--- config.mk ---
export PLATFORM = asap7
export DESIGN_NAME = uart_tx_arbiter_flat
export DESIGN_NICKNAME = d
export VERILOG_FILES = /design/src/rtl/uart_tx_arbiter_if.sv /design/src/rtl/uart_tx_arbiter.sv /design/src/flat_wrapper.sv
export SDC_FILE = /design/constraint.sdc
export NUM_CORES = 1
export LEC_CHECK = 0
export BUFFER_PORTS_ARGS = -buffer_cell BUFx2_ASAP7_75t_R
export CAP_MARGIN = 20
export CORE_ASPECT_RATIO = 2
export CORE_MARGIN = 1.2
export CORE_UTILIZATION = 50
export CORNER = BC
export CTS_BUF_LIST = BUFx16f_ASAP7_75t_R
export DETAILED_ROUTE_END_ITERATION = 7
export PLACE_DENSITY = 0.79
export SETUP_SLACK_MARGIN = 10.0
export SYNTH_ARGS = -nofsm -noshare
export SYNTH_HDL_FRONTEND = slang
export SYNTH_SLANG_ARGS = --single-unit
--- constraint.sdc ---
# times in ps, capacitances in fF
create_clock -name clk -period 180 [get_ports clk]
set_clock_uncertainty 5 [all_clocks]
set_input_delay 27 -clock clk [delete_from_list [all_inputs] [get_ports clk]]
set_output_delay 27 -clock clk [all_outputs]
set_load 10 [all_outputs]
--- src/rtl/uart_tx_arbiter_if.sv ---
// Handshake bundle between byte producers, the arbiter and the shared UART transmitter.
// The master modport is the arbiter's view; slave is the client/transmitter side.
interface uart_tx_arbiter_if #(
   parameter int unsigned NUM_REQ = 4
);
   localparam int unsigned IdW = (NUM_REQ > 1) ? $clog2(NUM_REQ) : 1;

   logic [NUM_REQ-1:0]   req_valid;
   logic [NUM_REQ*8-1:0] req_data;
   logic [NUM_REQ-1:0]   req_ready;
   logic [7:0]           tx_data;
   logic                 tx_start;
   logic                 tx_busy;
   logic                 tx_done;
   logic [IdW-1:0]       grant_id;
   logic                 active;
   logic                 done_pulse;
   logic                 timeout_err;

   modport master (
      input  req_valid, req_data, tx_busy, tx_done,
      output req_ready, tx_data, tx_start, grant_id, active, done_pulse, timeout_err
   );

   modport slave (
      output req_valid, req_data, tx_busy, tx_done,
      input  req_ready, tx_data, tx_start, grant_id, active, done_pulse, timeout_err
   );
endinterface

--- src/rtl/uart_tx_arbiter.sv ---
// Round-robin arbiter sharing one UART transmitter among NUM_REQ byte producers,
// with per-transfer completion / timeout reporting. All outputs come straight from flops.
module uart_tx_arbiter #(
   parameter int unsigned NUM_REQ        = 4,
   parameter int unsigned TIMEOUT_CYCLES = 65535
) (
   input logic               clk,
   input logic               rst_n,
   uart_tx_arbiter_if.master bus
);
   localparam int unsigned IdW     = (NUM_REQ > 1) ? $clog2(NUM_REQ) : 1;
   localparam logic [15:0] CntLast = 16'(TIMEOUT_CYCLES - 1);

   typedef enum logic [0:0] {StIdle, StWaitDone} state_e;

   state_e               state_q, state_d;
   logic [IdW-1:0]       rr_ptr_q, rr_ptr_d;
   logic [IdW-1:0]       grant_q, grant_d;
   logic [7:0]           data_q, data_d;
   logic [15:0]          cnt_q, cnt_d;
   logic [NUM_REQ-1:0]   ready_q, ready_d;
   logic                 start_q, start_d;
   logic                 done_q, done_d;
   logic                 tmo_q, tmo_d;
   logic                 win_found;
   logic [IdW-1:0]       win_idx;

   function automatic logic [IdW-1:0] wrap_add(input logic [IdW-1:0] base,
                                               input int unsigned ofs);
      int unsigned sum;
      sum = 32'(base) + ofs;
      if (sum >= NUM_REQ) sum = sum - NUM_REQ;
      return IdW'(sum);
   endfunction

   // First pending requester at or above rr_ptr, wrapping back to 0.
   always_comb begin
      win_found = 1'b0;
      win_idx   = '0;
      for (int unsigned k = 0; k < NUM_REQ; k++) begin
         if (!win_found && bus.req_valid[wrap_add(rr_ptr_q, k)]) begin
            win_found = 1'b1;
            win_idx   = wrap_add(rr_ptr_q, k);
         end
      end
   end

   always_comb begin
      state_d  = state_q;
      rr_ptr_d = rr_ptr_q;
      grant_d  = grant_q;
      data_d   = data_q;
      cnt_d    = cnt_q;
      start_d  = 1'b0;
      ready_d  = '0;
      done_d   = 1'b0;
      tmo_d    = 1'b0;
      unique case (state_q)
         StIdle: begin
            // A busy transmitter (e.g. after a timeout) is never restarted mid-frame.
            if (win_found && !bus.tx_busy) begin
               state_d          = StWaitDone;
               data_d           = bus.req_data[{win_idx, 3'b000} +: 8];
               start_d          = 1'b1;
               ready_d[win_idx] = 1'b1;
               grant_d          = win_idx;
               rr_ptr_d         = wrap_add(win_idx, 1);
               cnt_d            = '0;
            end
         end
         StWaitDone: begin
            cnt_d = cnt_q + 16'd1;
            if (bus.tx_done) begin
               done_d  = 1'b1;
               state_d = StIdle;
            end else if (cnt_q == CntLast) begin
               tmo_d   = 1'b1;
               state_d = StIdle;
            end
         end
         default: state_d = StIdle;
      endcase
   end

   always_ff @(posedge clk or negedge rst_n) begin
      if (!rst_n) begin
         state_q  <= StIdle;
         rr_ptr_q <= '0;
         grant_q  <= '0;
         data_q   <= '0;
         cnt_q    <= '0;
         ready_q  <= '0;
         start_q  <= 1'b0;
         done_q   <= 1'b0;
         tmo_q    <= 1'b0;
      end else begin
         state_q  <= state_d;
         rr_ptr_q <= rr_ptr_d;
         grant_q  <= grant_d;
         data_q   <= data_d;
         cnt_q    <= cnt_d;
         ready_q  <= ready_d;
         start_q  <= start_d;
         done_q   <= done_d;
         tmo_q    <= tmo_d;
      end
   end

   assign bus.req_ready   = ready_q;
   assign bus.tx_data     = data_q;
   assign bus.tx_start    = start_q;
   assign bus.grant_id    = grant_q;
   assign bus.active      = (state_q == StWaitDone);
   assign bus.done_pulse  = done_q;
   assign bus.timeout_err = tmo_q;
endmodule

--- src/flat_wrapper.sv ---
// flat-port wrapper written by rule: the top's interface ports become plain ports
module uart_tx_arbiter_flat 
#(
   parameter int unsigned NUM_REQ        = 4,
   parameter int unsigned TIMEOUT_CYCLES = 65535
)
  (clk, rst_n, bus_req_valid, bus_req_data, bus_tx_busy, bus_tx_done, bus_req_ready, bus_tx_data, bus_tx_start, bus_grant_id, bus_active, bus_done_pulse, bus_timeout_err);
  uart_tx_arbiter_if #(.NUM_REQ(NUM_REQ)) bus_i ();
  input logic clk;
  input logic rst_n;
  input wire logic [$bits(bus_i.req_valid)-1:0] bus_req_valid;
  input wire logic [$bits(bus_i.req_data)-1:0] bus_req_data;
  input wire logic [$bits(bus_i.tx_busy)-1:0] bus_tx_busy;
  input wire logic [$bits(bus_i.tx_done)-1:0] bus_tx_done;
  output wire logic [$bits(bus_i.req_ready)-1:0] bus_req_ready;
  output wire logic [$bits(bus_i.tx_data)-1:0] bus_tx_data;
  output wire logic [$bits(bus_i.tx_start)-1:0] bus_tx_start;
  output wire logic [$bits(bus_i.grant_id)-1:0] bus_grant_id;
  output wire logic [$bits(bus_i.active)-1:0] bus_active;
  output wire logic [$bits(bus_i.done_pulse)-1:0] bus_done_pulse;
  output wire logic [$bits(bus_i.timeout_err)-1:0] bus_timeout_err;
  assign bus_i.req_valid = bus_req_valid;
  assign bus_i.req_data = bus_req_data;
  assign bus_i.tx_busy = bus_tx_busy;
  assign bus_i.tx_done = bus_tx_done;
  assign bus_req_ready = bus_i.req_ready;
  assign bus_tx_data = bus_i.tx_data;
  assign bus_tx_start = bus_i.tx_start;
  assign bus_grant_id = bus_i.grant_id;
  assign bus_active = bus_i.active;
  assign bus_done_pulse = bus_i.done_pulse;
  assign bus_timeout_err = bus_i.timeout_err;
  uart_tx_arbiter #(.NUM_REQ(NUM_REQ), .TIMEOUT_CYCLES(TIMEOUT_CYCLES)) u_core (.clk(clk), .rst_n(rst_n), .bus(bus_i));
endmodule
--- asap7_excerpts/config.mk ---
# Excerpt of asap7/config.mk
# A value set with ?= is a default, which the design's own settings replace.
export DONT_USE_CELLS          = *x1p*_ASAP7* *xp*_ASAP7*
export DONT_USE_CELLS          += SDF* ICG*
export PLACE_DENSITY ?= 0.60
export MIN_ROUTING_LAYER       ?= M2
export MIN_CLK_ROUTING_LAYER   ?= M4
export MAX_ROUTING_LAYER       ?= M7
--- asap7_excerpts/tech.lef ---
# Excerpt of asap7/lef/asap7_tech_1x_201209.lef
LAYER M1
  TYPE ROUTING ;
  DIRECTION VERTICAL ;
  PITCH 0.036 ;
  WIDTH 0.018 ;
END M1
LAYER M2
  TYPE ROUTING ;
  DIRECTION HORIZONTAL ;
  WIDTH 0.018 ;
  PITCH 0.045 0.036 ;
END M2
LAYER M3
  TYPE ROUTING ;
  DIRECTION VERTICAL ;
  PITCH 0.036 ;
  WIDTH 0.018 ;
END M3
LAYER M4
  TYPE ROUTING ;
  DIRECTION HORIZONTAL ;
  PITCH 0.048 ;
  WIDTH 0.024 ;
END M4
LAYER M5
  TYPE ROUTING ;
  DIRECTION VERTICAL ;
  PITCH 0.048 ;
  WIDTH 0.024 ;
END M5
LAYER M6
  TYPE ROUTING ;
  DIRECTION HORIZONTAL ;
  PITCH 0.064 ;
  WIDTH 0.032 ;
END M6
LAYER M7
  TYPE ROUTING ;
  DIRECTION VERTICAL ;
  PITCH 0.064 ;
  WIDTH 0.032 ;
  TYPE ROUTING ;
  DIRECTION VERTICAL ;
END M7
# Excerpt of asap7/lef/asap7sc7p5t_28_R_1x_220121a.lef
SITE asap7sc7p5t
  CLASS CORE ;
  SIZE 0.054 BY 0.270 ;
END asap7sc7p5t
--- asap7_excerpts/setRC.tcl ---
# Excerpt of asap7/setRC.tcl
# kohm/um and fF/um, for estimates until the routed wires are extracted.
set_layer_rc -layer M2 -resistance 4.62311E-02 -capacitance 1.84542E-01
set_layer_rc -layer M3 -resistance 3.63251E-02 -capacitance 1.53955E-01
set_layer_rc -layer M4 -resistance 2.03083E-02 -capacitance 1.89434E-01
set_layer_rc -layer M5 -resistance 1.93005E-02 -capacitance 1.71593E-01
set_layer_rc -layer M6 -resistance 1.18619E-02 -capacitance 1.76146E-01
set_layer_rc -layer M7 -resistance 1.25311E-02 -capacitance 1.47030E-01
set_wire_rc -signal -resistance 3.23151E-02 -capacitance 1.73323E-01
set_wire_rc -clock -resistance 5.13971E-02 -capacitance 1.44549E-01
--- asap7_excerpts/cells.lib ---
/* An excerpt, not the whole library; the values are those that the flow read. It holds, for a
   selection of cell families, the type with the most total area after synthesis (run 1). Some cells
   of the worst setup path after layout (run 1) are included. Delay tables are given for some arcs
   of that path, cut to the rows and columns near its slews and loads. Of an arc's conditions, only
   those that set its delay on the path are kept. All files have the units and conditions of the
   first. Other cells, attributes and tables are omitted. */
/* asap7/lib/NLDM/asap7sc7p5t_AO_RVT_FF_nldm_211120.lib.gz */
library (asap7sc7p5t_AO_RVT_FF_nldm_211120) {
  delay_model : table_lookup;
  capacitive_load_unit (1,ff);
  leakage_power_unit : "1pW";
  time_unit : "1ps";
  voltage_unit : "1V";
  nom_temperature : 0;
  nom_voltage : 0.77;
  operating_conditions (PVT_0P77V_0C) {
    process : 1;
    temperature : 0;
    voltage : 0.77;
  }
  lu_table_template (delay_template_7x7_x1) {
    variable_1 : input_net_transition;
    variable_2 : total_output_net_capacitance;
  }
  cell (AO21x1_ASAP7_75t_R) {
    area : 0.08748;
    leakage_power () {
      value : 82.0151;
    }
    pin (Y) {
      direction : output;
      function : "(A1 * A2) + (B)";
      timing () {
        related_pin : "A2";
        timing_sense : positive_unate;
        timing_type : combinational;
        cell_rise (delay_template_7x7_x1) {
          index_1 ("10, 20");
          index_2 ("0.72, 1.44");
          values ( \
            "13.773, 16.0403", \
            "15.9433, 18.2661" \
          );
        }
      }
    }
    pin (A1) {
      direction : input;
      capacitance : 0.620008;
      rise_capacitance : 0.620008;
      fall_capacitance : 0.611597;
    }
    pin (A2) {
      direction : input;
      capacitance : 0.634173;
      rise_capacitance : 0.634173;
      fall_capacitance : 0.634001;
    }
    pin (B) {
      direction : input;
      capacitance : 0.634463;
      rise_capacitance : 0.626818;
      fall_capacitance : 0.634463;
    }
  }
  cell (AOI221x1_ASAP7_75t_R) {
    area : 0.20412;
    pin (Y) {
      direction : output;
      function : "(!A1 * !B1 * !C) + (!A1 * !B2 * !C) + (!A2 * !B1 * !C) + (!A2 * !B2 * !C)";
      timing () {
        related_pin : "C";
        timing_sense : negative_unate;
        timing_type : combinational;
        when : "(A1 * !A2 * B1 * !B2)";
        cell_rise (delay_template_7x7_x1) {
          index_1 ("5, 10, 20");
          index_2 ("1.44, 2.88");
          values ( \
            "11.8567, 17.3633", \
            "13.2235, 18.7567", \
            "16.1391, 21.6599" \
          );
        }
      }
    }
    pin (A1) {
      direction : input;
      capacitance : 0.975663;
      rise_capacitance : 0.958602;
      fall_capacitance : 0.975663;
    }
    pin (A2) {
      direction : input;
      capacitance : 0.929709;
      rise_capacitance : 0.919729;
      fall_capacitance : 0.929709;
    }
    pin (B1) {
      direction : input;
      capacitance : 0.978058;
      rise_capacitance : 0.962469;
      fall_capacitance : 0.978058;
    }
    pin (B2) {
      direction : input;
      capacitance : 0.937198;
      rise_capacitance : 0.927948;
      fall_capacitance : 0.937198;
    }
    pin (C) {
      direction : input;
      capacitance : 0.953341;
      rise_capacitance : 0.953341;
      fall_capacitance : 0.952166;
    }
  }
}
/* asap7/lib/NLDM/asap7sc7p5t_INVBUF_RVT_FF_nldm_220122.lib.gz */
library (asap7sc7p5t_INVBUF_RVT_FF_nldm_211120) {
  lu_table_template (delay_template_7x7_x1) {
    variable_1 : input_net_transition;
    variable_2 : total_output_net_capacitance;
  }
  cell (BUFx3_ASAP7_75t_R) {
    area : 0.08748;
    pin (Y) {
      direction : output;
      function : "A";
      timing () {
        related_pin : "A";
        timing_sense : positive_unate;
        timing_type : combinational;
        cell_fall (delay_template_7x7_x1) {
          index_1 ("20, 40, 80");
          index_2 ("1.44, 2.88");
          values ( \
            "16.8735, 18.4813", \
            "21.4569, 23.1935", \
            "27.9178, 29.7985" \
          );
        }
      }
    }
    pin (A) {
      direction : input;
      capacitance : 0.693513;
      rise_capacitance : 0.693366;
      fall_capacitance : 0.693513;
    }
  }
  cell (INVx1_ASAP7_75t_R) {
    area : 0.04374;
    leakage_power () {
      value : 32.6162;
    }
    pin (Y) {
      direction : output;
      function : "!A";
    }
    pin (A) {
      direction : input;
      capacitance : 0.683716;
      rise_capacitance : 0.683678;
      fall_capacitance : 0.683716;
    }
  }
}
/* asap7/lib/NLDM/asap7sc7p5t_OA_RVT_FF_nldm_211120.lib.gz */
library (asap7sc7p5t_OA_RVT_FF_nldm_211120) {
  lu_table_template (delay_template_7x7_x1) {
    variable_1 : input_net_transition;
    variable_2 : total_output_net_capacitance;
  }
  cell (OA211x2_ASAP7_75t_R) {
    area : 0.11664;
    leakage_power () {
      value : 109.87;
    }
    pin (Y) {
      direction : output;
      function : "(A1 * B * C) + (A2 * B * C)";
      timing () {
        related_pin : "A2";
        timing_sense : positive_unate;
        timing_type : combinational;
        cell_rise (delay_template_7x7_x1) {
          index_1 ("5, 10");
          index_2 ("1.44, 2.88, 5.76");
          values ( \
            "18.9111, 21.8162, 26.5838", \
            "20.1129, 22.9737, 27.7527" \
          );
        }
      }
    }
    pin (A1) {
      direction : input;
      capacitance : 0.541166;
      rise_capacitance : 0.536639;
      fall_capacitance : 0.541166;
    }
    pin (A2) {
      direction : input;
      capacitance : 0.570419;
      rise_capacitance : 0.570067;
      fall_capacitance : 0.570419;
    }
    pin (B) {
      direction : input;
      capacitance : 0.437017;
      rise_capacitance : 0.437017;
      fall_capacitance : 0.430291;
    }
    pin (C) {
      direction : input;
      capacitance : 0.447261;
      rise_capacitance : 0.447261;
      fall_capacitance : 0.439142;
    }
  }
}
/* asap7/lib/NLDM/asap7sc7p5t_SIMPLE_RVT_FF_nldm_211120.lib.gz */
library (asap7sc7p5t_SIMPLE_RVT_FF_nldm_250407) {
  cell (OR4x1_ASAP7_75t_R) {
    area : 0.10206;
    cell_leakage_power : 68.2901;
    leakage_power () {
      value : 68.2901;
    }
    pin (Y) {
      direction : output;
      function : "(A) + (B) + (C) + (D)";
    }
    pin (A) {
      direction : input;
      capacitance : 0.65693;
      rise_capacitance : 0.65693;
      fall_capacitance : 0.65538;
    }
    pin (B) {
      direction : input;
      capacitance : 0.613645;
      rise_capacitance : 0.602144;
      fall_capacitance : 0.613645;
    }
    pin (C) {
      direction : input;
      capacitance : 0.612334;
      rise_capacitance : 0.599666;
      fall_capacitance : 0.612334;
    }
    pin (D) {
      direction : input;
      capacitance : 0.630443;
      rise_capacitance : 0.61667;
      fall_capacitance : 0.630443;
    }
  }
}
/* asap7/lib/NLDM/asap7sc7p5t_SEQ_RVT_FF_nldm_220123.lib */
library (asap7sc7p5t_SEQ_RVT_FF_nldm_220123) {
  lu_table_template (delay_template_7x7) {
    variable_1 : input_net_transition;
    variable_2 : total_output_net_capacitance;
  }
  cell (DFFASRHQNx1_ASAP7_75t_R) {
    area : 0.37908;
    leakage_power () {
      value : 190.671;
    }
    pin (QN) {
      direction : output;
      function : "IQN";
      timing () {
        related_pin : "CLK";
        timing_sense : non_unate;
        timing_type : rising_edge;
        cell_fall (delay_template_7x7) {
          index_1 ("5, 10, 20");
          index_2 ("1.44, 2.88, 5.76, 11.52");
          values ( \
            "40.4407, 46.7566, 56.3899, 71.9257", \
            "41.9779, 48.2945, 57.9249, 73.4601", \
            "44.7739, 51.0991, 60.73, 76.2625" \
          );
        }
      }
    }
    pin (CLK) {
      direction : input;
      capacitance : 0.503152;
      rise_capacitance : 0.503152;
      fall_capacitance : 0.502958;
    }
    pin (D) {
      direction : input;
      capacitance : 0.623429;
      rise_capacitance : 0.623429;
      fall_capacitance : 0.620511;
    }
    pin (RESETN) {
      direction : input;
      capacitance : 0.802909;
      rise_capacitance : 0.802909;
      fall_capacitance : 0.800303;
    }
    pin (SETN) {
      direction : input;
      capacitance : 1.16446;
      rise_capacitance : 1.16211;
      fall_capacitance : 1.16446;
    }
    ff (IQN,IQNN) {
      clear : "!SETN";
      clocked_on : "CLK";
      next_state : "!D";
      preset : "!RESETN";
    }
  }
}
======== Word-level counts from Yosys, hierarchy flattened ========
Cells that the tools add are included.
word-level totals
  bits in registers ....................... 36
  input bits .............................. 40
  output and inout port bits .............. 18
  logic and storage cells ................. 81
operators by class
  add/sub/neg operators ................... 10
  order comparisons ....................... 11
  equal/unequal tests ..................... 2
  shift-type cells ........................ 1
  muxes and demuxes ....................... 37
  bitwise logic cells ..................... 1
  reductions and logical operators ........ 10
operators with widths
  kind                   number
  $pmux 16 s2            1
  $shiftx 32x6->8        1
  $mux 1                 18
  $mux 2                 9
  $add 16x1->16 const B  1
  $eq 16x16->1 const B   1
  $mux 16                1
  $lt 2x3->1 const B     5
  $ge 3x3->1 const B     4
  $sub 2x1->2 const B    5
  $bmux 1 s2             4
  $mux 4                 2
  $add 2x1->3 const B    2
  $add 2x2->3 const B    2
  $logic_and 1x1->1      5
  $logic_not 1->1        4
  $ge 2x3->1 const B     1
  $demux 1 s2            1
  $ge 2x1->1 const B     1
  $ne 2x1->1 const B     1
  $pmux 1 s2             1
  $reduce_and 2->1       1
  $not 1->1              1

======== Longest topological paths before layout ========
Gate-level depths: netlist (run 1).
  depth after elaboration ................. 20
  gate-level depth with buffers ........... 7
  mapped depth without buffers ............ 6

======== Worst setup path after synthesis (run 1) ========
OpenSTA, ideal clock, no wires.
  path kind ............................... register to register
  from .................................... reg u_core.rr_ptr_q[1]
  to ...................................... reg u_core.ready_q[3], in the netlist u_core.bus.req_ready[3]
  setup time .............................. 14.6 ps
  arrival ................................. 188.8 ps
  data required time ...................... 160.4 ps
  slack ................................... -28.4 ps
  cell stages (with the launch flop) ...... 7
  buffers on the path ..................... 1
  clock period less this slack ............ 208.4 ps
  cell sequence ........................... DFFASRHQNx1 > INVx1 > AOI221x1 > OA21x2 > BUFx2 > AND2x2 > AND2x2
between the ends
  longest elaborated chain between the ends .. 20
  elaborated cells between the ends (all ways) .. 45
  those cells by class .................... add/sub: 7; order compare: 6; mux: 24; reduce/logical: 8
ends and longest elaborated chain
  element                                                               RTL line                source
  from (decl)                                                           uart_tx_arbiter.sv:17   logic [IdW-1:0] rr_ptr_q, rr_ptr_d;
  from (signal assigned)                                                uart_tx_arbiter.sv:98   rr_ptr_q <= rr_ptr_d;
  parallel branches: the longest is 18 deep, another holds $add 2x1->3  --
  $mux 4 *                                                              uart_tx_arbiter.sv:61   if (win_found && !bus.tx_busy) begin
  $mux 4 *                                                              uart_tx_arbiter.sv:58   unique case (state_q)
  via u_core.ready_d[3]                                                 uart_tx_arbiter.sv:21   logic [NUM_REQ-1:0] ready_q, ready_d;
  to (signal assigned)                                                  uart_tx_arbiter.sv:102  ready_q <= ready_d;
  to (decl)                                                             uart_tx_arbiter.sv:21
Mark *: on every way through the listed nets, which the timed path passes. The select of a mux whose other input is x is not followed.
A chain may end at the register's enable or synchronous reset.

======== Final worst setup path (run 1) ========
  from .................................... reg u_core.rr_ptr_q[1]
  to ...................................... reg u_core.data_q[7], in the netlist u_core.bus.tx_data[7]
between the ends
  longest elaborated chain between the ends .. 16
  elaborated cells between the ends (all ways) .. 40
  those cells by class .................... add/sub: 7; order compare: 4; shift: 1; mux: 20; reduce/logical: 8
ends and longest elaborated chain
  element                                                               RTL line                source
  parallel branches: the longest is 16 deep, another holds $add 2x1->3  --
  to (signal assigned)                                                  uart_tx_arbiter.sv:100  data_q <= data_d;
  to (decl)                                                             uart_tx_arbiter.sv:19   logic [7:0] data_q, data_d;
Parallel ways; which one is timed is not known. The select of a mux whose other input is x is not followed.

======== Use of the excerpt's cells after synthesis (run 1) ========
instances and area
  cell              number  area (µm²)
  DFFASRHQNx1       36      13.647
  OA211x2           32      3.732
  AO21x1            34      2.974
  INVx1             45      1.968
  OR4x1             14      1.429
  AOI221x1          2       0.408
  BUFx3             3       0.262
  other types (21)  78      7.698
  total             244     32.120

======== Worst setup path after layout (run 1), arc by arc ========
With extracted wires. A load is pins plus wire; the timer also models wire resistance, so a delay can differ from the table's value at that load.
start of the path
  path kind ............................... register to register
  clock arrival at the launching flip-flop .. 31.9 ps
arcs
  cell         timing arc  transitions  wire delay to the input (ps)  input slew (ps)  fanout  load (fF)  cell delay (ps)  output arrival (ps)
  DFFASRHQNx1  CLK->QN     rise->fall   0.0                           8.9              5       4.94       54.5             86.3
  BUFx3        A->Y        fall->fall   0.6                           39.1             1       1.03       20.7             107.7
  AOI221x1     C->Y        fall->rise   0.1                           6.4              1       1.45       12.3             120.0
  BUFx6f       A->Y        rise->rise   0.1                           20.5             9       6.83       17.2             137.4
  OA21x2       A1->Y       rise->rise   0.4                           11.2             3       4.16       22.0             159.7
  BUFx6f       A->Y        rise->rise   0.2                           17.0             8       6.54       16.1             176.1
  AO21x1       A2->Y       rise->rise   1.7                           11.8             1       0.64       13.9             191.6
  OA211x2      A2->Y       rise->rise   0.0                           7.2              1       0.76       18.1             209.7
end of the path
  arrival ................................. 209.8 ps
  data required time ...................... 191.7 ps
  slack ................................... -18.1 ps

==> results of run 1 <==
-- power groups by stage --
stage          Clock (W)  Sequential, W  Combinational, W
6_report        0.000383       0.000359          0.000884
4_1_cts         0.000384       0.000360          0.000867
3_3_place_gp           0       0.000366          0.000808
3_5_place_dp           0       0.000368          0.000811
2_1_floorplan          0       0.000362          0.000629
5_1_grt         0.000393       0.000362          0.000911
-- layout by cell type, fill, tap and decap left out, types with 2 or more instances in the layout --
master / synthesis / final
AOI221x1_ASAP7_75t_R: 2 / 2
OR5x1_ASAP7_75t_R: 4 / 4
OR2x2_ASAP7_75t_R: 4 / 4
OR4x1_ASAP7_75t_R: 14 / 14
AO221x2_ASAP7_75t_R: 0 / 2
AO21x1_ASAP7_75t_R: 34 / 33
AND3x1_ASAP7_75t_R: 11 / 11
AND2x2_ASAP7_75t_R: 6 / 5
BUFx3_ASAP7_75t_R: 3 / 41
OAI22x1_ASAP7_75t_R: 2 / 2
OR3x1_ASAP7_75t_R: 8 / 7
OA211x2_ASAP7_75t_R: 32 / 32
NOR2x1_ASAP7_75t_R: 5 / 4
OAI21x1_ASAP7_75t_R: 5 / 5
DFFASRHQNx1_ASAP7_75t_R: 36 / 36
OA21x2_ASAP7_75t_R: 4 / 4
NAND2x2_ASAP7_75t_R: 3 / 4
INVx4_ASAP7_75t_R: 0 / 2
AOI21x1_ASAP7_75t_R: 3 / 3
BUFx16f_ASAP7_75t_R: 0 / 5
INVx1_ASAP7_75t_R: 45 / 40
BUFx2_ASAP7_75t_R: 9 / 57
INVx2_ASAP7_75t_R: 1 / 6
BUFx6f_ASAP7_75t_R: 1 / 14
NAND2x1_ASAP7_75t_R: 5 / 5
AO21x2_ASAP7_75t_R: 1 / 3
TIEHIx1_ASAP7_75t_R: 1 / 36
-- layer usage --
layer	up-vias	global-route usage (%)
M4	38	2.84
M1	1120	-
M3	174	21.0
M6	0	0
M5	0	4.11
M7	-	0
M2	1524	13.9
-- worst min-delay path by stage --
stage	from	to	cells after the start
finish	bus_tx_done	u_core.bus.done_pulse$_DFF_PN0_	2
global route	bus_tx_done	u_core.bus.done_pulse$_DFF_PN0_	2
CTS	bus_tx_done	u_core.bus.done_pulse$_DFF_PN0_	2
detailed placement	bus_tx_done	u_core.bus.done_pulse$_DFF_PN0_	2
global placement	bus_tx_done	u_core.bus.done_pulse$_DFF_PN0_	2
floorplan	rst_n	u_core.bus.active$_DFF_PN0_	0
-- area by class of cell --
type / instances / area, um2
tie cells: 36 / 1.57
inverters: 46 / 2.16
clock buffers: 5 / 1.60
flip-flops and latches: 36 / 13.6
repair buffers: 113 / 10.0
multi-input cells: 151 / 15.9
clock inverters: 2 / 0.117
fillers: 313 / 14.7
well taps: 82 / 2.39
-- kinds of logic (layout without fill, tap and decap cells) --
group / after synthesis / in the layout / share of synthesized area [%]
AOI/OAI and AO/OA: 86 / 88 / 28.9
xor gates and xnor gates: 1 / 1 / 0.499
buffers and inverters: 59 / 166 / 9.62
DFF: 36 / 36 / 42.5
other: 1 / 36 / 0.136
and+or+nand+nor: 61 / 62 / 18.4
-- stage by stage --
| stage | cell area [um2] | instances | power, W |
|---|---|---|---|
| final | 47.4 | 471 | 0.00163 |
| after global routing | 47.4 | 471 | 0.00167 |
| after CTS | 46.5 | 462 | 0.00161 |
| after detailed placement | 43.4 | 447 | 0.00118 |
| after global placement | 43.4 | 447 | 0.00117 |
| after floorplan | 34.0 | 279 | 0.000991 |
-- sequential cells by signal (all words and copies together) (netlist names) --
| name | flops |
|---|---|
| u_core.rr_ptr_q | 2 |
| u_core.bus.tx_start | 1 |
| u_core.bus.active | 1 |
| u_core.bus.done_pulse | 1 |
| u_core.bus.tx_data | 8 |
| u_core.bus.req_ready | 4 |
| u_core.bus.grant_id | 2 |
| u_core.bus.timeout_err | 1 |
| u_core.cnt_q | 16 |
-- repair_timing --
action                                  4_1_cts  5_1_grt
endpoints found under the setup margin       25       27
gates resized for setup                      19        7
gates cloned                                  3        1
pin swaps                                    13        7
setup buffers                                 5        8
==> results_tabular.tex, run 1 <==
\begin{tabular}{lr}
\hline
Metric & Value \\
\hline
\multicolumn{2}{l}{\textbf{Synthesis}} \\
Most used DFF post-synth & DFFASRHQNx1\_ASAP7\_75t\_R \\
Most numerous cell in the Yosys netlist & INVx1\_ASAP7\_75t\_R \\
Syn\_area\_per\_cell & 0.132 um2 \\
Library cell occupying the most area in the post-synthesis netlist & DFFASRHQNx1\_ASAP7\_75t\_R \\
Cell area after synthesis & 32.1 um2 \\
Flip-flop and latch count after synthesis & 36 \\
Distinct cells, synth & 28 \\
Proportion of register bits with asynchronous set or reset after synthesis & 100\% \\
Most frequent cells after synthesis & INVx1\_ASAP7\_75t\_R (45), DFFASRHQNx1\_ASAP7\_75t\_R (36), AO21x1\_ASAP7\_75t\_R (34) \\
Area share of the largest cell type after synthesis & 42.5\% \\
Synth warnings & 1 \\
Synthesized instance count & 244 \\
Sequential cell area fraction in the yosys report & 42.5\% \\
Main area contributors after synthesis & DFFASRHQNx1\_ASAP7\_75t\_R (42\%), OA211x2\_ASAP7\_75t\_R (12\%), AO21x1\_ASAP7\_75t\_R (9.3\%) \\
\multicolumn{2}{l}{\textbf{Placement}} \\
Global placer's final weighted congestion & 0.527 \\
Dpl hpwl & 589 um \\
Placement-stage worst setup slack & -25.8 ps \\
Port bufs & 57 \\
\multicolumn{2}{l}{\textbf{GRT}} \\
Global-route wire length before repair & 1290 um \\
Maximum number of pins on one net before global-route repair & 37 \\
Via count of the first global-routing pass & 2,912 \\
Total congestion overflow after global routing & 0 \\
Overall global routing resource usage & 8.71\% \\
\multicolumn{2}{l}{\textbf{Timing}} \\
Setup repair after global routing missed its margin & yes \\
Setup Total Neg Slack & -184 ps \\
Final Critical Period & 198 ps \\
Max Clock Freq & 5050 MHz \\
Final setup vio count & 15 \\
Worst rel slew slack & 61.6\% \\
Number of hold-slack violations in the final timing report & 0 \\
Slew @ Worst Pin & 123 ps \\
Worst hold slack after final layout & 7.97 ps \\
Max Transition Viols Final & 0 \\
Crit share post-route & 110\% \\
Final setup slack of the worst path & -18.1 ps \\
\multicolumn{2}{l}{\textbf{Clock tree}} \\
CTS Hold Bufs & 0 \\
Inserted Clock Buffers & 5 \\
Sinks on the clock net & 36 \\
CTS root buffer & BUFx16f\_ASAP7\_75t\_R \\
CTS clk-pin slew, worst paths & 9 ps \\
CTS tree & done \\
Max Buffers Root-to-Sink & 2 \\
Number of H-tree branching levels & 2 \\
Clock latency on the worst-skew pair & 32 ps \\
\multicolumn{2}{l}{\textbf{Critical path}} \\
Worst reg-to-reg setup slack & -18 ps \\
CP Launch Type & flop \\
Endpoint arrival time on the critical path & 210 ps \\
Number of buffer and inverter stages on the critical path & 3 \\
Last element of the critical path & u\_core.bus.tx\_data[7]\$\_DFFE\_PN0P\_ \\
Critical-path cell list & BUFx3, AOI221x1, BUFx6f, OA21x2, BUFx6f, AO21x1, OA211x2 \\
Critical path launch point & u\_core.rr\_ptr\_q[1]\$\_DFFE\_PN0P\_ \\
Kind of capture point of the worst setup path & flop \\
Count of cell instances traversed by the critical path & 7 \\
Type of the worst setup path & reg2reg \\
Cell type with the highest occurrence count on the critical path & BUFx6f\_ASAP7\_75t\_R \\
Critical Path RT & 192 ps \\
Worst reg2reg startpoint & u\_core.rr\_ptr\_q[1]\$\_DFFE\_PN0P\_ \\
Gate family responsible for the most delay along the worst path & compound AO/OA/AOI/OAI gates \\
Endpoint of the worst-slack reg-to-reg timing path & u\_core.bus.tx\_data[7]\$\_DFFE\_PN0P\_ \\
Largest stage delay on the critical path & 54 ps \\
Cell type of the slowest stage on the worst timing path & DFFASRHQNx1\_ASAP7\_75t\_R \\
Top fanout value on the critical path & 9 \\
R2r worst-path depth & 7 \\
\multicolumn{2}{l}{\textbf{Power}} \\
Comb pwr share & 54.3\% \\
Total leakage power & 26.8 nW \\
Internal & 0.000978 W \\
PwrDens & 34,300 nW/um2 \\
Switching power share of the total & 39.8\% \\
Reported net switching power & 0.000648 W \\
Proportion of power drawn by the clock network & 23.6\% \\
Proportion of power drawn by flip-flops and latches & 22.1\% \\
Worst voltage drop across the vdd grid & 18.7 mV \\
\multicolumn{2}{l}{\textbf{Drt}} \\
M4 wire length & 71 um \\
Wire length reported by the detailed router & 801 um \\
Drt first-iter violations & 78 \\
Detailed-routed wire length on M3 & 478 um \\
WL/cell & 1.70 um \\
Max layer used & M5 \\
Number of iterations in the first detailed-routing pass & 4 \\
Mean number of vias per cell & 6.06 \\
DRC errors left & 0 \\
Via count & 2,856 \\
M2 WL & 212 um \\
Number of routed nets with antenna violations & 0 \\
\multicolumn{2}{l}{\textbf{Floorplan}} \\
I/O pin total & 58 \\
Floorplan die area & 111 um2 \\
Die Height & 13.7 um \\
Horizontal extent of the die & 8.07 um \\
Initial Utilization & 51.7\% \\
Placement row count & 41 \\
Area of the core region & 62.2 um2 \\
\multicolumn{2}{l}{\textbf{Hold path}} \\
Path type of the worst min-delay path & in2reg \\
\multicolumn{2}{l}{\textbf{Layout}} \\
Share of the core filled with cells in the final layout & 76.3\% \\
Number of antenna cells inserted & 0 \\
Net count of the finished layout & 429 \\
Synth-to-layout area growth & 47.7\% \\
Share of final-layout standard cells stronger than drive strength 1 & 47.3\% \\
\multicolumn{2}{l}{\textbf{Outcome}} \\
Violations in the final reports & negative setup slack \\
Result of the run & finished with violations \\
\multicolumn{2}{l}{\textbf{Run}} \\
Number of max-cap violations & 0 \\
\hline
\end{tabular}
No activity file was read; power rests on OpenSTA's default activity.
==> inputs of run 2 (changes only) <==
--- a/config.mk
+++ b/config.mk
@@ -7,13 +7,15 @@
 export LEC_CHECK = 0
 export BUFFER_PORTS_ARGS = -buffer_cell BUFx2_ASAP7_75t_R
 export CAP_MARGIN = 20
+export CELL_PAD_IN_SITES_DETAIL_PLACEMENT = 0
+export CELL_PAD_IN_SITES_GLOBAL_PLACEMENT = 1
 export CORE_ASPECT_RATIO = 2
 export CORE_MARGIN = 1.2
-export CORE_UTILIZATION = 50
+export CORE_UTILIZATION = 39
 export CORNER = BC
 export CTS_BUF_LIST = BUFx16f_ASAP7_75t_R
 export DETAILED_ROUTE_END_ITERATION = 7
-export PLACE_DENSITY = 0.79
+export PLACE_DENSITY_LB_ADDON = 0.1
 export SETUP_SLACK_MARGIN = 10.0
 export SYNTH_ARGS = -nofsm -noshare
 export SYNTH_HDL_FRONTEND = slang
==> results_tabular.tex, run 2 (synthesis gave the netlist of run 1 again) <==
\begin{tabular}{lr}
\hline
Metric & Value \\
\hline
\multicolumn{2}{l}{\textbf{Outcome}} \\
Result of the run & finished with violations (unchanged) \\
Violations in the final reports & negative setup slack (unchanged) \\
\multicolumn{2}{l}{\textbf{Timing}} \\
Slew @ Worst Pin & 126 ps (was 123 ps) \\
Setup repair after global routing missed its margin & yes (unchanged) \\
Worst rel slew slack & 60.6\% (was 61.6\%) \\
Final setup vio count & 14 (was 15) \\
Final Critical Period & 201 ps (was 198 ps) \\
Final setup slack of the worst path & -20.8 ps (was -18.1 ps) \\
Crit share post-route & 112\% (was 110\%) \\
Max Transition Viols Final & 0 (unchanged) \\
Max Clock Freq & 4980 MHz (was 5050 MHz) \\
Setup Total Neg Slack & -175 ps (was -184 ps) \\
Number of hold-slack violations in the final timing report & 0 (unchanged) \\
\multicolumn{2}{l}{\textbf{Floorplan}} \\
Horizontal extent of the die & 8.82 um (was 8.07 um) \\
Floorplan die area & 134 um2 (was 111 um2) \\
I/O pin total & 58 (unchanged) \\
Area of the core region & 79.1 um2 (was 62.2 um2) \\
Initial Utilization & 40.6\% (was 51.7\%) \\
Die Height & 15.2 um (was 13.7 um) \\
Placement row count & 46 (was 41) \\
\multicolumn{2}{l}{\textbf{Drt}} \\
Wire length reported by the detailed router & 802 um (was 801 um) \\
WL/cell & 1.69 um (was 1.70 um) \\
Via count & 2,763 (was 2,856) \\
DRC errors left & 0 (unchanged) \\
Mean number of vias per cell & 5.83 (was 6.06) \\
Drt first-iter violations & 46 (was 78) \\
Number of routed nets with antenna violations & 0 (unchanged) \\
Number of iterations in the first detailed-routing pass & 2 (was 4) \\
\multicolumn{2}{l}{\textbf{Hold path}} \\
Path type of the worst min-delay path & in2async (was in2reg) \\
\multicolumn{2}{l}{\textbf{Layout}} \\
Synth-to-layout area growth & 46.7\% (was 47.7\%) \\
Count of non-filler cells in the finished layout & 474 (was 471) \\
Number of antenna cells inserted & 0 (unchanged) \\
Most common cell after layout, fill and taps aside & BUFx2\_ASAP7\_75t\_R (unchanged) \\
Share of final-layout standard cells stronger than drive strength 1 & 46.9\% (was 47.3\%) \\
Most flop-heavy register & u\_core.cnt\_q (unchanged) \\
Most frequent cells in the layout & BUFx2\_ASAP7\_75t\_R (57), INVx1\_ASAP7\_75t\_R (39), DFFASRHQNx1\_ASAP7\_75t\_R (36), TIEHIx1\_ASAP7\_75t\_R (36), BUFx3\_ASAP7\_75t\_R (35) (was BUFx2\_ASAP7\_75t\_R (57), BUFx3\_ASAP7\_75t\_R (41), INVx1\_ASAP7\_75t\_R (40)) \\
Net count of the finished layout & 422 (was 429) \\
Largest register FFs & 16 (unchanged) \\
\multicolumn{2}{l}{\textbf{GRT}} \\
Total congestion overflow after global routing & 0 (unchanged) \\
Via count of the first global-routing pass & 2,739 (was 2,912) \\
Maximum number of pins on one net before global-route repair & 37 (unchanged) \\
Overall global routing resource usage & 7.46\% (was 8.71\%) \\
Global-route wire length before repair & 1270 um (was 1290 um) \\
\multicolumn{2}{l}{\textbf{Clock tree}} \\
Sinks on the clock net & 36 (unchanged) \\
CTS Hold Bufs & 0 (unchanged) \\
CTS tree & done (unchanged) \\
CTS root buffer & BUFx16f\_ASAP7\_75t\_R (unchanged) \\
Inserted Clock Buffers & 5 (unchanged) \\
Max Buffers Root-to-Sink & 2 (unchanged) \\
Number of H-tree branching levels & 2 (unchanged) \\
CTS clk-pin slew, worst paths & 9 ps (about the same) \\
Clock latency on the worst-skew pair & 32 ps (about the same) \\
\multicolumn{2}{l}{\textbf{Run}} \\
Number of max-cap violations & 0 (unchanged) \\
\multicolumn{2}{l}{\textbf{Placement}} \\
Global placer's final weighted congestion & 0.519 (was 0.527) \\
Dpl hpwl & 638 um (was 589 um) \\
Port bufs & 57 (unchanged) \\
Placed cells & 456 (was 447) \\
\multicolumn{2}{l}{\textbf{Power}} \\
Total leakage power & 26.0 nW (was 26.8 nW) \\
Worst voltage drop across the vdd grid & 7.09 mV (was 18.7 mV) \\
PwrDens & 34,100 nW/um2 (was 34,300 nW/um2) \\
\multicolumn{2}{l}{\textbf{Critical path}} \\
Worst reg-to-reg setup slack & -21 ps (was -18 ps) \\
Type of the worst setup path & reg2reg (unchanged) \\
Top fanout value on the critical path & 11 (was 9) \\
Critical Path RT & 201 ps (was 192 ps) \\
Endpoint arrival time on the critical path & 222 ps (was 210 ps) \\
Kind of capture point of the worst setup path & flop (unchanged) \\
CP Launch Type & flop (unchanged) \\
\hline
\end{tabular}
[run 2: path summary, 6_finish.rpt]
check / startpoint / depth (start not counted) / endpoint
max: u_core.rr_ptr_q[1]$_DFFE_PN0P_ / 6 / u_core.bus.tx_data[6]$_DFFE_PN0P_
min: rst_n / 1 / u_core.cnt_q[2]$_DFFE_PN0P_
max reg2reg: u_core.rr_ptr_q[1]$_DFFE_PN0P_ / 6 / u_core.bus.tx_data[6]$_DFFE_PN0P_
min reg2reg: u_core.bus.grant_id[0]$_DFFE_PN0P_ / 2 / u_core.bus.grant_id[0]$_DFFE_PN0P_
max in group asynchronous: rst_n / 1 / u_core.cnt_q[12]$_DFFE_PN0P_
min in group clk: bus_tx_done / 2 / u_core.bus.done_pulse$_DFF_PN0_
[run 2: layout make-up]
class / count / area, um2
tie cells: 36 / 1.57
multi-input cells: 150 / 15.8
clock inverters: 2 / 0.117
fillers: 488 / 32.0
clock buffers: 5 / 1.60
flip-flops and latches: 36 / 13.6
repair buffers: 107 / 9.52
well taps: 92 / 2.68
inverters: 46 / 2.16
[run 2: worst max-delay path, cell delays in order (launching register included)]
cell                     delay (ps)
DFFASRHQNx1_ASAP7_75t_R          55
OAI21x1_ASAP7_75t_R              12
AO221x2_ASAP7_75t_R              36
BUFx3_ASAP7_75t_R                20
OA211x2_ASAP7_75t_R              26
AO21x1_ASAP7_75t_R               16
OA211x2_ASAP7_75t_R              21
[run 2: per-stage QoR]
step / setup WS [ps] / hold WS, ps / util (%) / cell area (um2) / total power [W]
floorplan: -19.4 / 5.10 / - / 34.0 / 0.000991
global placement: -22.7 / 40.0 / 55.0 / 43.6 / 0.00117
detailed placement: -24.1 / 40.1 / 55.0 / 43.6 / 0.00118
CTS: -18.6 / 6.18 / 58.9 / 46.6 / 0.00160
global route: -23.4 / 6.62 / 59.5 / 47.1 / 0.00165
finish: -20.8 / 7.07 / 59.5 / 47.1 / 0.00161
[run 2: power by group]
group / internal, W / switching (W)
sequential: 0.000326 / 0.0000313
clock: 0.000256 / 0.000125
combinational: 0.000385 / 0.000483
[run 2: metal layers]
layer / vias to the layer above / global-route usage [%] / routed length [um]
M1: 1102 / - / -
M2: 1518 / 11.2 / 225
M3: 110 / 18.9 / 491
M4: 33 / 2.24 / 48
M5: 0 / 3.20 / 36
M6: 0 / 0 / 0
M7: - / 0 / 0
[run 2: repair_timing]
| item | in CTS | in global routing |
|---|---|---|
| gates resized for setup | 27 | 0 |
| cloned | 2 | 1 |
| pin swaps | 8 | 3 |
| setup endpoints to repair | 25 | 27 |
| setup buffers | 3 | 5 |
==> inputs of run 3 (changes only) <==
--- a/config.mk
+++ b/config.mk
@@ -11,7 +11,7 @@
 export CELL_PAD_IN_SITES_GLOBAL_PLACEMENT = 1
 export CORE_ASPECT_RATIO = 2
 export CORE_MARGIN = 1.2
-export CORE_UTILIZATION = 39
+export CORE_UTILIZATION = 43
 export CORNER = BC
 export CTS_BUF_LIST = BUFx16f_ASAP7_75t_R
 export DETAILED_ROUTE_END_ITERATION = 7
==> constraint.sdc (replaced) <==
# times in ps, capacitances in fF
create_clock -name clk -period 202 [get_ports clk]
set_clock_uncertainty 5 [all_clocks]
set_input_delay 30.3 -clock clk [delete_from_list [all_inputs] [get_ports clk]]
set_output_delay 30.3 -clock clk [all_outputs]
set_load 10 [all_outputs]
==> results_tabular.tex, run 3 (synthesis gave the netlist of run 1 again) <==
\begin{tabular}{lr}
\hline
Metric & Value \\
\hline
\multicolumn{2}{l}{\textbf{Critical path}} \\
Critical Path RT & 214 ps (was 201 ps) \\
Kind of capture point of the worst setup path & flop (unchanged) \\
Largest stage delay on the critical path & 45 ps (was 55 ps) \\
Type of the worst setup path & reg2reg (unchanged) \\
Top fanout value on the critical path & 6 (was 11) \\
Critical-path cell list & BUFx3, AND3x1, AO221x1, AO21x2, BUFx3, OR3x1, INVx1 (was OAI21x1, AO221x2, BUFx3, OA211x2, AO21x1, OA211x2) \\
Cell type with the highest occurrence count on the critical path & BUFx3\_ASAP7\_75t\_R (was OA211x2\_ASAP7\_75t\_R) \\
Gate family responsible for the most delay along the worst path & compound AO/OA/AOI/OAI gates (unchanged) \\
Endpoint arrival time on the critical path & 208 ps (was 222 ps) \\
Cell type of the slowest stage on the worst timing path & DFFASRHQNx1\_ASAP7\_75t\_R (unchanged) \\
Number of buffer and inverter stages on the critical path & 3 (was 1) \\
CP Launch Type & flop (unchanged) \\
\multicolumn{2}{l}{\textbf{Floorplan}} \\
Die Height & 14.6 um (was 15.2 um) \\
Horizontal extent of the die & 8.51 um (was 8.82 um) \\
Area of the core region & 71.9 um2 (was 79.1 um2) \\
Placement row count & 44 (was 46) \\
Floorplan die area & 124 um2 (was 134 um2) \\
I/O pin total & 58 (unchanged) \\
Initial Utilization & 44.7\% (was 40.6\%) \\
\multicolumn{2}{l}{\textbf{Power}} \\
PwrDens & 31,100 nW/um2 (was 34,100 nW/um2) \\
Overall power consumption & 0.00139 W (was 0.00161 W) \\
Worst voltage drop across the vdd grid & 6.51 mV (was 7.09 mV) \\
Total leakage power & 23.0 nW (was 26.0 nW) \\
\multicolumn{2}{l}{\textbf{Layout}} \\
Largest register FFs & 16 (unchanged) \\
Number of antenna cells inserted & 0 (unchanged) \\
Most frequent cells in the layout & BUFx2\_ASAP7\_75t\_R (57), INVx1\_ASAP7\_75t\_R (45), DFFASRHQNx1\_ASAP7\_75t\_R (36), TIEHIx1\_ASAP7\_75t\_R (36), AO21x1\_ASAP7\_75t\_R (33) (was BUFx2\_ASAP7\_75t\_R (57), INVx1\_ASAP7\_75t\_R (39), DFFASRHQNx1\_ASAP7\_75t\_R (36), TIEHIx1\_ASAP7\_75t\_R (36), BUFx3\_ASAP7\_75t\_R (35)) \\
Share of final-layout standard cells stronger than drive strength 1 & 42.1\% (was 46.9\%) \\
Synth-to-layout area growth & 39.1\% (was 46.7\%) \\
Net count of the finished layout & 405 (was 422) \\
Filler cell count & 417 (was 488) \\
Most flop-heavy register & u\_core.cnt\_q (unchanged) \\
Most common cell after layout, fill and taps aside & BUFx2\_ASAP7\_75t\_R (unchanged) \\
\multicolumn{2}{l}{\textbf{GRT}} \\
Overall global routing resource usage & 8.08\% (was 7.46\%) \\
Total congestion overflow after global routing & 0 (unchanged) \\
Maximum number of pins on one net before global-route repair & 37 (unchanged) \\
Global-route wire length before repair & 1240 um (was 1270 um) \\
Via count of the first global-routing pass & 2,694 (was 2,739) \\
\multicolumn{2}{l}{\textbf{Drt}} \\
DRC errors left & 0 (unchanged) \\
WL/cell & 1.68 um (was 1.69 um) \\
Drt first-iter violations & 41 (was 46) \\
Via count & 2,677 (was 2,763) \\
Number of iterations in the first detailed-routing pass & 4 (was 2) \\
Number of routed nets with antenna violations & 0 (unchanged) \\
Mean number of vias per cell & 5.90 (was 5.83) \\
Wire length reported by the detailed router & 762 um (was 802 um) \\
\multicolumn{2}{l}{\textbf{Clock tree}} \\
Inserted Clock Buffers & 5 (unchanged) \\
Number of H-tree branching levels & 2 (unchanged) \\
Max Buffers Root-to-Sink & 2 (unchanged) \\
CTS tree & done (unchanged) \\
Sinks on the clock net & 36 (unchanged) \\
CTS Hold Bufs & 0 (unchanged) \\
CTS clk-pin slew, worst paths & 8 ps (was 9 ps) \\
CTS root buffer & BUFx16f\_ASAP7\_75t\_R (unchanged) \\
Clock latency on the worst-skew pair & 32 ps (about the same) \\
\multicolumn{2}{l}{\textbf{Timing}} \\
Slew @ Worst Pin & 129 ps (was 126 ps) \\
Worst hold slack after final layout & 9.52 ps (was 7.07 ps) \\
Final setup vio count & 0 (was 14) \\
Setup repair after global routing missed its margin & yes (unchanged) \\
Setup Total Neg Slack & 0 ps (was -175 ps) \\
Max Transition Viols Final & 0 (unchanged) \\
Max Clock Freq & 5110 MHz (was 4980 MHz) \\
Number of hold-slack violations in the final timing report & 0 (unchanged) \\
Worst rel slew slack & 59.8\% (was 60.6\%) \\
Crit share post-route & 96.9\% (was 112\%) \\
Final Critical Period & 196 ps (was 201 ps) \\
Final setup slack of the worst path & 6.28 ps (was -20.8 ps) \\
\multicolumn{2}{l}{\textbf{Hold path}} \\
Path type of the worst min-delay path & in2async (unchanged) \\
\multicolumn{2}{l}{\textbf{Outcome}} \\
Result of the run & completed (was finished with violations) \\
\multicolumn{2}{l}{\textbf{Placement}} \\
Placement-stage worst setup slack & 1.44 ps (was -24.1 ps) \\
Global placer's final weighted congestion & 0.526 (was 0.519) \\
Port bufs & 57 (unchanged) \\
Dpl hpwl & 561 um (was 638 um) \\
\multicolumn{2}{l}{\textbf{Run}} \\
Number of max-cap violations & 0 (unchanged) \\
\hline
\end{tabular}
-- run 3: cell count changes in the layout (fill, tap and decap cells not counted), sizes merged --
cell	change
INV	+1
BUF	-17
-- run 3: power breakdown --
group | switching, W | internal [W] | leakage (nW)
clock | 0.000114 | 0.000229 | 1.70
sequential | 0.0000311 | 0.000291 | 3.92
combinational | 0.000417 | 0.000308 | 17.4
-- run 3: layout make-up --
| class | instances | area, um2 | share of cell area [%] |
|---|---|---|---|
| Clock buffer | 5 | 1.60 | 3.59 |
| Clock inverter | 3 | 0.146 | 0.326 |
| Inverter | 46 | 2.07 | 4.63 |
| Multi-Input combinational cell | 150 | 15.6 | 34.8 |
| Sequential cell | 36 | 13.6 | 30.5 |
| Tap cell | 88 | 2.57 | 5.74 |
| Tie cell | 36 | 1.57 | 3.52 |
| Timing Repair Buffer | 90 | 7.51 | 16.8 |
-- run 3: worst paths after layout --
check,startpoint,endpoint,slack (ps),cells after the start
min,rst_n,u_core.bus.timeout_err$_DFF_PN0_,10,1
max in group asynchronous,rst_n,u_core.cnt_q[0]$_DFFE_PN0P_,150,1
max reg2reg,u_core.rr_ptr_q[1]$_DFFE_PN0P_,u_core.bus.req_ready[2]$_DFF_PN0_,6,7
min in group clk,bus_tx_done,u_core.bus.done_pulse$_DFF_PN0_,10,2
min reg2reg,u_core.bus.grant_id[0]$_DFFE_PN0P_,u_core.bus.grant_id[0]$_DFFE_PN0P_,44,2
max,u_core.rr_ptr_q[1]$_DFFE_PN0P_,u_core.bus.req_ready[2]$_DFF_PN0_,6,7
-- run 3: per-layer routing --
metal | track usage [%] | up-vias | wire, um
M1 | - | 1069 | -
M2 | 13.2 | 1466 | 219
M3 | 18.7 | 114 | 436
M4 | 3.40 | 28 | 72
M5 | 3.63 | 0 | 33
M6 | 0 | 0 | 0
M7 | 0 | - | 0
-- run 3: timing repair --
item                                    4_1_cts  5_1_grt
endpoints found under the setup margin       14       13
gates cloned                                  3        0
setup buffers                                 3        6
resized for setup                             5        5
pin swaps                                     5        7
-- run 3: worst register-to-register path, stage delays in order, from the launching register on --
cell	delay [ps]
DFFASRHQNx1_ASAP7_75t_R	45
BUFx3_ASAP7_75t_R	21
AND3x1_ASAP7_75t_R	12
AO221x1_ASAP7_75t_R	25
AO21x2_ASAP7_75t_R	28
BUFx3_ASAP7_75t_R	20
OR3x1_ASAP7_75t_R	19
INVx1_ASAP7_75t_R	6
-- run 3: stage by stage --
step | cell area [um2] | utilization, % | instances
3_5_place_dp | 41.7 | 58.0 | 434
2_1_floorplan | 33.8 | - | 279
3_3_place_gp | 41.7 | 58.0 | 434
6_report | 44.7 | 62.2 | 454
4_1_cts | 44.0 | 61.3 | 448
5_1_grt | 44.7 | 62.2 | 454
